--- src/rtl/w21_col_mac_seq_if.sv ---
// w21_col_mac_seq_if: bundles the start/done handshake, the ROM/activation read port and the
// column result of one column MAC sequencer.
//   start    : begin a column pass (sampled only while idle)
//   busy     : pass in progress (RUN or DRAIN)
//   adrs_clm : row address to the weight ROM and the activation buffer
//   w_in     : signed weight for adrs_clm, same cycle
//   x_in     : signed activation for adrs_clm, same cycle
//   x_vld    : x_in valid this cycle (low = activation source stalled)
//   y        : signed column sum, held until the next accepted start
//   done     : one-cycle pulse, y valid
// Modports: slave = sequencer side, master = layer controller / memory side.
interface w21_col_mac_seq_if #(
   parameter int unsigned ADDR_W = 9,
   parameter int unsigned W_W    = 21,
   parameter int unsigned X_W    = 16,
   parameter int unsigned ACC_W  = 48
);
   logic              start;
   logic              busy;
   logic [ADDR_W-1:0] adrs_clm;
   logic [W_W-1:0]    w_in;
   logic [X_W-1:0]    x_in;
   logic              x_vld;
   logic [ACC_W-1:0]  y;
   logic              done;

   modport slave (
      input  start,
      input  w_in,
      input  x_in,
      input  x_vld,
      output busy,
      output adrs_clm,
      output y,
      output done
   );

   modport master (
      output start,
      output w_in,
      output x_in,
      output x_vld,
      input  busy,
      input  adrs_clm,
      input  y,
      input  done
   );
endinterface

--- src/rtl/w21_col_mac_seq.sv ---
// w21_col_mac_seq: walks one weight-ROM column (rows 0..N_ROWS-1), multiplies each signed
// weight by its signed activation and accumulates a single signed column sum.
// Pipeline: address/read -> product register (p_q, pv_q) -> accumulator (acc_q).
// A pass is IDLE -> RUN (one row per cycle with x_vld=1) -> DRAIN (2 cycles) -> DONE (1 cycle).
// Ports:
//   clk : rising-edge clock
//   rst : synchronous active-high reset
//   bus : w21_col_mac_seq_if.slave (start, busy, adrs_clm, w_in, x_in, x_vld, y, done)
// Optional build macro W21_COL_MAC_RELU_EN: when defined, negative column sums are clamped to
// zero at DONE (fused ReLU). Pipeline and timing are the same in both builds.
module w21_col_mac_seq #(
   parameter int unsigned N_ROWS = 300,
   parameter int unsigned ADDR_W = 9,
   parameter int unsigned W_W    = 21,
   parameter int unsigned X_W    = 16,
   parameter int unsigned ACC_W  = 48
) (
   input logic                  clk,
   input logic                  rst,
   w21_col_mac_seq_if.slave     bus
);

   localparam int unsigned PROD_W = W_W + X_W;
   localparam logic [ADDR_W-1:0] LastAddr = ADDR_W'(N_ROWS - 1);

   typedef enum logic [2:0] {
      StIdle,
      StRun,
      StDrain1,
      StDrain2,
      StDone
   } state_e;

   state_e                    state_q, state_d;
   logic [ADDR_W-1:0]         adrs_q, adrs_d;
   logic signed [PROD_W-1:0]  p_q, p_d;
   logic                      pv_q, pv_d;
   logic signed [ACC_W-1:0]   acc_q, acc_d;
   logic [ACC_W-1:0]          y_q, y_d;

   logic signed [PROD_W-1:0]  w_ext, x_ext, prod;
   logic signed [ACC_W-1:0]   p_ext;
   logic [ACC_W-1:0]          result;

   // Both operands are widened to the full product width before the multiply so the
   // truncated product is the exact signed result.
   always_comb begin
      w_ext = {{X_W{bus.w_in[W_W-1]}}, bus.w_in};
      x_ext = {{W_W{bus.x_in[X_W-1]}}, bus.x_in};
      prod  = w_ext * x_ext;
      p_ext = {{(ACC_W-PROD_W){p_q[PROD_W-1]}}, p_q};
   end

   // Column result as published at DONE.
   always_comb begin
`ifdef W21_COL_MAC_RELU_EN
      result = acc_q[ACC_W-1] ? '0 : acc_q;
`else
      result = acc_q;
`endif
   end

   always_comb begin
      state_d = state_q;
      adrs_d  = adrs_q;
      p_d     = p_q;
      pv_d    = 1'b0;
      acc_d   = acc_q;
      y_d     = y_q;

      // Accumulate stage runs independently of the state; it empties during DRAIN.
      if (pv_q) begin
         acc_d = acc_q + p_ext;
      end

      unique case (state_q)
         StIdle: begin
            if (bus.start) begin
               state_d = StRun;
               adrs_d  = '0;
               acc_d   = '0;
            end
         end
         StRun: begin
            if (bus.x_vld) begin
               p_d  = prod;
               pv_d = 1'b1;
               if (adrs_q == LastAddr) begin
                  adrs_d  = '0;
                  state_d = StDrain1;
               end else begin
                  adrs_d = adrs_q + ADDR_W'(1);
               end
            end
         end
         StDrain1: begin
            state_d = StDrain2;
         end
         StDrain2: begin
            // Last product was accumulated on the previous edge, so acc_q is final here.
            y_d     = result;
            state_d = StDone;
         end
         StDone: begin
            state_d = StIdle;
         end
         default: begin
            state_d = StIdle;
         end
      endcase
   end

   always_ff @(posedge clk) begin
      if (rst) begin
         state_q <= StIdle;
         adrs_q  <= '0;
         p_q     <= '0;
         pv_q    <= 1'b0;
         acc_q   <= '0;
         y_q     <= '0;
      end else begin
         state_q <= state_d;
         adrs_q  <= adrs_d;
         p_q     <= p_d;
         pv_q    <= pv_d;
         acc_q   <= acc_d;
         y_q     <= y_d;
      end
   end

   always_comb begin
      bus.busy     = (state_q == StRun) || (state_q == StDrain1) || (state_q == StDrain2);
      bus.done     = (state_q == StDone);
      bus.adrs_clm = adrs_q;
      bus.y        = y_q;
   end

endmodule
--- src/flat_wrapper.sv ---
// flat-port wrapper written by rule: the top's interface ports become plain ports
module w21_col_mac_seq_flat 
#(
   parameter int unsigned N_ROWS = 300,
   parameter int unsigned ADDR_W = 9,
   parameter int unsigned W_W    = 21,
   parameter int unsigned X_W    = 16,
   parameter int unsigned ACC_W  = 48
)
  (clk, rst, bus_start, bus_w_in, bus_x_in, bus_x_vld, bus_busy, bus_adrs_clm, bus_y, bus_done);
  w21_col_mac_seq_if #(.ADDR_W(ADDR_W), .W_W(W_W), .X_W(X_W), .ACC_W(ACC_W)) bus_i ();
  input logic clk;
  input logic rst;
  input wire logic [$bits(bus_i.start)-1:0] bus_start;
  input wire logic [$bits(bus_i.w_in)-1:0] bus_w_in;
  input wire logic [$bits(bus_i.x_in)-1:0] bus_x_in;
  input wire logic [$bits(bus_i.x_vld)-1:0] bus_x_vld;
  output wire logic [$bits(bus_i.busy)-1:0] bus_busy;
  output wire logic [$bits(bus_i.adrs_clm)-1:0] bus_adrs_clm;
  output wire logic [$bits(bus_i.y)-1:0] bus_y;
  output wire logic [$bits(bus_i.done)-1:0] bus_done;
  assign bus_i.start = bus_start;
  assign bus_i.w_in = bus_w_in;
  assign bus_i.x_in = bus_x_in;
  assign bus_i.x_vld = bus_x_vld;
  assign bus_busy = bus_i.busy;
  assign bus_adrs_clm = bus_i.adrs_clm;
  assign bus_y = bus_i.y;
  assign bus_done = bus_i.done;
  w21_col_mac_seq #(.N_ROWS(N_ROWS), .ADDR_W(ADDR_W), .W_W(W_W), .X_W(X_W), .ACC_W(ACC_W)) u_core (.clk(clk), .rst(rst), .bus(bus_i));
endmodule
--- config.mk ---
export PLATFORM = ihp-sg13g2
export DESIGN_NAME = w21_col_mac_seq_flat
export DESIGN_NICKNAME = d
export VERILOG_FILES = /design/src/rtl/w21_col_mac_seq_if.sv /design/src/rtl/w21_col_mac_seq.sv /design/src/flat_wrapper.sv
export SDC_FILE = /design/constraint.sdc
export NUM_CORES = 1
export LEC_CHECK = 0
export BUFFER_PORTS_ARGS = -buffer_cell sg13g2_buf_2
export CORE_AREA = 18 18 331 256
export CTS_CLUSTER_DIAMETER = 60
export DETAILED_ROUTE_END_ITERATION = 12
export DIE_AREA = 0 0 349 274
export GPL_ROUTABILITY_DRIVEN = 0
export GPL_TIMING_DRIVEN = 1
export PLACE_DENSITY = 0.77
export SETUP_SLACK_MARGIN = 0.5
export SYNTH_ARGS = -nofsm -noshare
export SYNTH_HDL_FRONTEND = slang
export SYNTH_SLANG_ARGS = --single-unit
--- constraint.sdc ---
create_clock -name clk -period 11.7 [get_ports clk]
set_clock_uncertainty 0.2 [all_clocks]
set_input_delay 1.17 -clock clk [delete_from_list [all_inputs] [get_ports clk]]
set_output_delay 1.17 -clock clk [all_outputs]
set_load 0.01 [all_outputs]
==> run_results.csv, run 1 <==
group,metric,value,unit
power_and_ir_drop,ir_worst_vdd,8.39,mV
clock_tree,numCtsBuffers,49,
logic_synthesis,synth_top_area_cell,"xnor2_1",
power_and_ir_drop,power.density,116,nW/um^2
power_and_ir_drop,seq_power_share,13.7,%
critical_path,path_delay_family,"XOR/XNOR gates",
routing,wl_per_cell,21.0,um
floorplanning,die_h,274,um
routing,drc_errors,0,
logic_synthesis,synth_most_common_cell,"nand2_1",
layout,fin_util,63.1,%
logic_synthesis,syn_inst,3903,
power_and_ir_drop,swShare,45.7,%
critical_path,cpPeakStageDelay,0.41,ns
critical_path,cpMaxStageDelayCell,"a221oi_1",
layout,multi_input_area,32800,um^2
grt,grt_pass1_vias,23200,
floorplanning,initial_core_util,59.8,%
logic_synthesis,synth-simple-area-share,30.2,%
sta,tns,0,ns
sta,final_max_slew_viol_count,0,
status,status,"complete, but fails checks",
critical_path,r2r_end,"u_core.acc_q[41]",
place,io_buffers,99,
logic_synthesis,yosys.area_share.xor_xnor,25.9,%
sta,max_freq,156,MHz
floorplanning,ios,100,
clock_tree,htreeDepth,5,
critical_path,cp-start-kind,"input port",
clock_tree,ctsHoldBuffers,0,
sta,rsz0062_at_grt,"no",
layout,finish.net_count,4047,
critical_path,r2r_start,"u_core.acc_q[0]",
logic_synthesis,yosysSeqAreaShare,16.3,%
floorplanning,nWellTaps,0,
layout,fillers,4058,
logic_synthesis,synthMuxAreaShare,0.829,%
critical_path,required,11.66,ns
power_and_ir_drop,internal_power,0.00290,W
layout,drive_gt1_share,4.08,%
sta,period_share,54.8,%
routing,firstDrtPassIters,5,
grt,grt_start_max_net_pins,17,
sta,slew_headroom,82.0,%
logic_synthesis,synth_comb_area_leader,"simple AND/OR/NAND/NOR gates",
logic_synthesis,ys_seq_elements,146,
grt,grt_util_all_layers,11.3,%
layout,seqCellArea,7150,um^2
logic_synthesis,ys_types,35,
min_path,hold_start,"u_core.bus.y[9]",
logic_synthesis,synth.top_cell.area_share,18.6,%
logic_synthesis,syn_area,43800,um^2
critical_path,r2r_cells,31,
logic_synthesis,synth_ff_type,"dfrbpq_1",
critical_path,ff2ff_setup_slack,6.45,ns
power_and_ir_drop,pwr-share-comb,70.9,%
logic_synthesis,yosysWarningCount,1,
clock_tree,numClockSinks,146,
floorplanning,row_count,62,
status,violations,"max-fanout violations",
min_path,hp-class,"reg2reg",
critical_path,arrival,6.37,ns
grt,grt_pass1_wl,138,mm
routing,antenna_left,0,
clock_tree,cts_resized,0,
layout,num_antenna_cells,0,
floorplanning,die_w,349,um
min_path,hold_depth,2,
clock_tree,post_cts.repair.setup_buffers,0,
routing,dr_total_vias,23600,
power_and_ir_drop,leakagePower,1900,nW
layout,area_growth,5.62,%
critical_path,crit_start,"bus_w_in[7]",
grt,grt-ovfl-total,0,
clock_tree,cts_root_buffer,"buf_16",
clock_tree,clk_pin_slew,0.02,ns
sta,setup_viol,0,
sta,period_needed,6.41,ns
power_and_ir_drop,p_switching,0.00244,W
routing,drt_first_iter_violations,1303,
critical_path,critPathBufInv,2,
logic_synthesis,synth-compound-area-share,17.9,%
run,maxCapViolations,0,
routing,wl,84.3,mm
place,dp_hpwl,69.5,mm
clock_tree,tritoncts,"done",
critical_path,criticalPathCategory,"in2reg",
critical_path,end_kind,"flop",
critical_path,cp_max_fo,8,
routing,vias_per_cell,5.87,
clock_tree,clockBufferDepth,3,
logic_synthesis,syn_avg_cell_area,11.2,um^2
logic_synthesis,synth_area_leaders,"xnor2_1, dfrbpq_1, nand2_1",
grt,antenna_found_initial,0,
floorplanning,dieArea,95600,um^2
floorplanning,core,73200,um^2
critical_path,crit_cells,33,
sta,worst_pin_slew,0.450,ns
logic_synthesis,yosys-top-cells-count,"nand2_1, xnor2_1, nor2_1",
power_and_ir_drop,p_clk_share,15.4,%
min_path,min_to,"u_core.bus.y[9]",
clock_tree,clock_latency,0.29,ns
sta,drv_fanout,1,
sta,hold_viol,0,
==> power groups by stage <==
stage	sequential, W	combinational, W	clock, W
2_1_floorplan	0.000723	0.00333	0
3_3_place_gp	0.000737	0.00370	0
3_5_place_dp	0.000738	0.00376	0
4_1_cts	0.000733	0.00377	0.000825
5_1_grt	0.000736	0.00423	0.000851
6_report	0.000733	0.00379	0.000824
==> kinds of logic (layout without fill, tap and decap cells) <==
kind of cell | count (synthesis) | count (layout)
AO/OA/AOI/OAI | 802 | 802
XOR/XNOR | 781 | 781
buffers and inverters | 504 | 474
flip-flops | 146 | 146
multiplexers | 20 | 20
other | 1 | 146
AND/OR/NAND/NOR | 1649 | 1649
==> registers in the layout, summed over array words and instances (netlist names) <==
name and flops:
u_core.acc_q 48, u_core.bus.y 48, u_core.p_q 37, u_core.bus.adrs_clm 9, u_core.state_q 3, u_core.pv_q 1
==> final cells by class <==
cell class	instances	share of cell area, %
Timing Repair Buffer	297	5.05
Tie cell	146	2.29
Clock buffer	49	4.81
Clock inverter	14	0.165
Multi-Input combinational cell	3252	70.9
Sequential cell	146	15.5
Inverter	114	1.34
==> per-stage QoR <==
step	cell area, um^2	hold slack, ns	setup slack [ns]	power, W	cells
floorplan	44800	0.0732	6.09	0.00405	4048
global placement	43900	0.0871	5.15	0.00443	3955
detailed placement	43900	0.0908	5.04	0.00450	3955
CTS	46200	0.0972	5.33	0.00533	4018
global route	46200	0.109	4.76	0.00581	4018
finish	46200	0.0940	5.29	0.00535	4018
==> worst register-to-register path: cells and delay by family, from the launching register on <==
kind / cells / stage delay (ns)
AND/OR/NAND/NOR: 8 / 1.27
buffers and inverters: 1 / 0.19
AO/OA/AOI/OAI: 21 / 3.15
XOR/XNOR: 1 / 0.11
flip-flops: 1 / 0.23
==> per-layer routing <==
metal / vias to the layer above / routed length (um) / track usage [%]
Metal4: 2 / 2360 / 0.0307
Metal2: 10400 / 42200 / 26.3
Metal1: 12700 / - / -
Metal5: - / 32 / 0
Metal3: 484 / 39700 / 19.5
==> cells in the final DEF (no fill, tap or decap) <==
cell	synthesis	final
buf_16	2	49
nor2_1	335	335
nand2_2	3	3
and2_1	122	122
nor3_1	48	48
nor2_2	1	1
a22oi_1	65	65
buf_1	317	198
nor4_2	4	4
nand2b_1	91	91
buf_2	44	99
a21oi_1	304	304
or3_1	7	7
or2_1	92	92
xnor2_1	562	562
a221oi_1	25	25
nor4_1	5	5
and4_1	3	3
nand3b_1	10	10
o21ai_1	331	331
tiehi	1	146
a21oi_2	8	8
and3_1	12	12
mux2_1	20	20
nand3_1	40	40
nand4_1	44	44
a21o_1	69	69
dfrbpq_1	146	146
inv_1	114	128
nand2_1	773	773
nor2b_1	57	57
xor2_1	219	219
or4_1	2	2
==> worst max path at each step <==
stage                           endpoint  slack, ns
final                     u_core.p_q[36]       5.29
after global routing      u_core.p_q[36]       4.76
after CTS                 u_core.p_q[36]       5.33
after detailed placement  u_core.p_q[35]       5.04
after global placement    u_core.p_q[36]       5.15
after floorplan           u_core.p_q[35]       6.09
Note: power is estimated with default switching activity, not from simulation.
==> run 2, diff against run 1 <==
- clock period: 11.7 -> 6.7 ns (I/O delays scaled with it)
==> run_results.csv, run 2 (synthesis gave the netlist of run 1 again) <==
group,metric,value,unit
routing,dr_total_vias,23800,
layout,layout_common_cells,"nand2_1, xnor2_1, nor2_1",
sta,period_needed,5.76,ns
critical_path,critPathBufInv,4,
sta,worst_slack,0.943,ns
clock_tree,numClockSinks,146,
status,violations,"max-fanout violations",
layout,finish.net_count,4048,
critical_path,r2r_start,"u_core.acc_q[0]",
min_path,min_to,"u_core.p_q[11]",
critical_path,r2r_cells,31,
critical_path,required,6.67,ns
grt,grt_pass1_vias,23500,
layout,layout.cells.most_common,"nand2_1",
critical_path,cpMaxStageDelayCell,"buf_1",
sta,max_freq,174,MHz
sta,period_share,85.9,%
routing,drc_errors,0,
layout,area_growth,5.64,%
place,io_buffers,99,
layout,fillers,4122,
floorplanning,initial_core_util,59.8,%
clock_tree,tritoncts,"done",
sta,rsz0062_at_grt,"no",
floorplanning,nWellTaps,0,
grt,antenna_found_initial,0,
clock_tree,clock_latency,0.29,ns
clock_tree,cts_resized,0,
critical_path,cp_max_fo,8,
critical_path,arrival,5.72,ns
floorplanning,row_count,62,
clock_tree,numCtsBuffers,49,
clock_tree,cts_root_buffer,"buf_16",
place,dp_hpwl,69.2,mm
routing,vias_per_cell,5.91,
power_and_ir_drop,leakagePower,1890,nW
power_and_ir_drop,ir_worst_vdd,16.1,mV
critical_path,criticalPathCategory,"in2reg",
sta,final_max_slew_viol_count,0,
clock_tree,clk_pin_slew,0.02,ns
layout,num_antenna_cells,0,
min_path,hp-class,"reg2reg",
critical_path,cp-start-kind,"input port",
status,status,"complete, but fails checks",
routing,wl_per_cell,21.0,um
grt,grt-ovfl-total,0,
routing,firstDrtPassIters,5,
grt,grt_util_all_layers,11.3,%
grt,grt_pass1_wl,138,mm
routing,drt_first_iter_violations,1215,
floorplanning,die_h,274,um
min_path,hold_start,"u_core.p_q[11]",
critical_path,r2r_end,"u_core.acc_q[46]",
grt,grt_start_max_net_pins,17,
routing,wl,84.5,mm
sta,worst_pin_slew,0.434,ns
sta,hold_viol,0,
critical_path,cpMostUsedCell,"xnor2_1",
floorplanning,die_w,349,um
layout,drive_gt1_share,4.11,%
clock_tree,clockBufferDepth,3,
critical_path,path_delay_family,"compound AO/OA/AOI/OAI gates",
clock_tree,htreeDepth,5,
sta,slew_headroom,82.7,%
power_and_ir_drop,power.density,203,nW/um^2
sta,tns,0,ns
floorplanning,ios,100,
critical_path,end_kind,"flop",
critical_path,cpPeakStageDelay,0.26,ns
sta,drv_fanout,1,
floorplanning,dieArea,95600,um^2
place,post-place-ws,0.689,ns
routing,antenna_left,0,
critical_path,ff2ff_setup_slack,1.46,ns
min_path,hold_depth,2,
floorplanning,core,73200,um^2
run,maxCapViolations,0,
sta,setup_viol,0,
==> run 2: cell types whose count changed in the layout (fill, tap and decap cells not counted), sizes merged <==
cell  delta
buf      +1
==> run 2: repair_timing <==
item | in CTS | in global routing
setup buffers | 0 | 2
hold buffers | 0 | 0
setup endpoints to repair | 0 | 5
==> run 2: worst max-delay path by stage <==
| stage | startpoint | endpoint | slack, ns | cells after the start |
|---|---|---|---|---|
| 2_1_floorplan | bus_x_in[6] | u_core.p_q[35] | 1.59 | 35 |
| 4_1_cts | bus_w_in[6] | u_core.p_q[36] | 1.0 | 33 |
| 3_5_place_dp | bus_w_in[6] | u_core.p_q[36] | 0.69 | 33 |
| 5_1_grt | bus_w_in[6] | u_core.p_q[36] | 0.50 | 34 |
| 3_3_place_gp | bus_w_in[6] | u_core.p_q[36] | 0.84 | 33 |
| 6_report | bus_w_in[4] | u_core.p_q[33] | 0.94 | 35 |
==> run 2: power by group <==
| group | switching, W | internal, W |
|---|---|---|
| logic | 0.00389 | 0.00276 |
| registers | 0.0000301 | 0.00125 |
| clock network | 0.000370 | 0.00106 |
==> run 2: stage by stage <==
stage	std cells	utilization, %	hold slack [ns]	area, um^2	total power (W)
detailed placement	3954	60.0	0.0897	43900	0.00788
global route	4019	63.1	0.106	46200	0.0102
global placement	3954	60.0	0.0879	43900	0.00774
floorplan	4048	-	0.0732	44800	0.00707
CTS	4017	63.1	0.0974	46200	0.00934
finish	4019	63.1	0.0938	46200	0.00937
==> run 2: worst min-delay path, cell delays in order, from the launching register on <==
cell	delay (ns)
dfrbpq_1	0.17
nand2_1	0.03
a21oi_1	0.05
==> run 2: final cells by class <==
cell class,instances,area (um^2),area share (%)
clock buffer,49,2220,4.81
timing repair buffer,298,2340,5.07
multi-input combinational,3252,32800,70.8
inverter,114,621,1.34
clock inverter,14,76.2,0.165
tie,146,1060,2.29
sequential,146,7150,15.5
==> run 2: routing by layer <==
metal	vias to the layer above	GRT usage (%)	wire length, um
Metal5	-	0	59
Metal4	6	0.0614	2690
Metal3	502	19.9	40400
Metal2	10600	25.7	41400
Metal1	12700	-	-
==> run 3, diff against run 2 <==
- GPL_TIMING_DRIVEN: 1 -> 0
==> run_results.csv, run 3 (synthesis gave the netlist of run 1 again) <==
group,metric,value,unit
floorplanning,row_count,62,
clock_tree,clockBufferDepth,3,
routing,vias_per_cell,5.81,
routing,dr_total_vias,25500,
clock_tree,clock_latency,0.30,ns
layout,layout.cells.most_common,"nand2_1",
sta,max_freq,171,MHz
status,violations,"max-fanout violations",
routing,drt_first_iter_violations,1413,
routing,antenna_left,0,
sta,setup_viol,0,
critical_path,arrival,5.81,ns
power_and_ir_drop,leakagePower,1740,nW
sta,period_needed,5.86,ns
layout,instances_no_fill,4384,
status,status,"complete, but fails checks",
power_and_ir_drop,power.density,205,nW/um^2
floorplanning,initial_core_util,59.8,%
critical_path,path_delay_family,"buffers and inverters",
clock_tree,numClockSinks,146,
min_path,hp-class,"reg2reg",
critical_path,required,6.65,ns
floorplanning,ios,100,
power_and_ir_drop,ir_worst_vdd,12.1,mV
layout,layout_common_cells,"nand2_1, xnor2_1, buf_1",
sta,period_share,87.5,%
routing,firstDrtPassIters,5,
layout,drive_gt1_share,6.14,%
run,maxCapViolations,0,
layout,area_growth,12.9,%
grt,grt_util_all_layers,13.1,%
grt,grt-ovfl-total,0,
place,io_buffers,65,
grt,grt_pass1_vias,24400,
critical_path,end_kind,"flop",
floorplanning,nWellTaps,0,
clock_tree,numCtsBuffers,49,
layout,finish.net_count,4413,
clock_tree,ctsHoldBuffers,0,
clock_tree,tritoncts,"done",
grt,grt_pass1_wl,154,mm
critical_path,cpMaxStageDelayCell,"xnor2_1",
sta,final_max_slew_viol_count,0,
floorplanning,core,73200,um^2
sta,rsz0062_at_grt,"no",
sta,tns,0,ns
sta,timing.hold.ws,0.0933,ns
place,dp_hpwl,82.1,mm
layout,seqCellArea,7150,um^2
routing,wl_per_cell,22.6,um
floorplanning,dieArea,95600,um^2
sta,hold_viol,0,
clock_tree,cts_root_buffer,"buf_16",
layout,fillers,3976,
floorplanning,die_w,349,um
layout,multi_input_area,32800,um^2
sta,worst_pin_slew,0.373,ns
routing,drc_errors,0,
critical_path,cp_max_fo,8,
sta,drv_fanout,1,
critical_path,cp-start-kind,"input port",
grt,antenna_found_initial,0,
critical_path,cpPeakStageDelay,0.24,ns
place,dp_cells,4264,
critical_path,criticalPathCategory,"in2reg",
layout,num_antenna_cells,0,
sta,slew_headroom,85.1,%
critical_path,critPathBufInv,13,
clock_tree,clk_pin_slew,0.02,ns
routing,wl,98.9,mm
grt,grt_start_max_net_pins,17,
clock_tree,htreeDepth,5,
floorplanning,die_h,274,um
## run 3: cell types whose count changed in the layout (fill, tap and decap cells not counted), sizes merged
cell / before / now
buf: 347 / 712
## run 3: layout make-up
| class | count | share of cell area, % |
|---|---|---|
| Sequential cell | 146 | 14.5 |
| Multi-Input combinational cell | 3252 | 66.4 |
| Clock inverter | 14 | 0.154 |
| Clock buffer | 49 | 4.50 |
| Inverter | 114 | 1.26 |
| Tie cell | 146 | 2.14 |
| Buffer | 390 | 6.58 |
| Timing Repair Buffer | 273 | 4.51 |
## run 3: stage by stage
step | total power (W) | util (%) | worst slack (ns) | cell area [um^2]
4_1_cts | 0.00983 | 66.7 | 0.503 | 48800
2_1_floorplan | 0.00707 | - | 1.59 | 44800
6_report | 0.0101 | 67.5 | 0.837 | 49400
5_1_grt | 0.0110 | 67.5 | 0.432 | 49400
3_5_place_dp | 0.00834 | 63.5 | 0.0989 | 46500
3_3_place_gp | 0.00815 | 62.0 | 0.714 | 45400
## run 3: power breakdown
group / total [W] / internal, W / switching, W
Clock: 0.00144 / 0.00106 / 0.000372
Combinational: 0.00744 / 0.00323 / 0.00421
Sequential: 0.00126 / 0.00125 / 0.00000652
## run 3: tightest hold or removal path, cell delays in order (launching register included)
cell      delay [ns]
dfrbpq_1        0.17
nand2_1         0.03
a21oi_1         0.05
## run 3: repair_timing
action | 4_1_cts | 5_1_grt
setup buffers | 2 | 55
pin swaps | 2 | 59
endpoints found under the hold margin | 0 | 0
resized for setup | 3 | 64
endpoints found under the setup margin | 3 | 7
## run 3: layer usage
layer | vias to the layer above | global-route usage (%) | wire [um]
Metal2 | 11300 | 29.3 | 46700
Metal3 | 773 | 23.2 | 47500
Metal4 | 10 | 0.359 | 4700
Metal1 | 13400 | - | -
Metal5 | - | 0 | 90
## run 3: path summary, 6_finish.rpt
kind / from / slack [ns] / endpoint / depth (start not counted)
hold / removal: u_core.bus.y[9] / 0.09 / u_core.bus.y[9] / 2
hold reg to reg: u_core.bus.y[9] / 0.09 / u_core.bus.y[9] / 2
setup / recovery: bus_w_in[2] / 0.84 / u_core.p_q[36] / 43
setup reg to reg: u_core.p_q[1] / 1.49 / u_core.acc_q[47] / 34
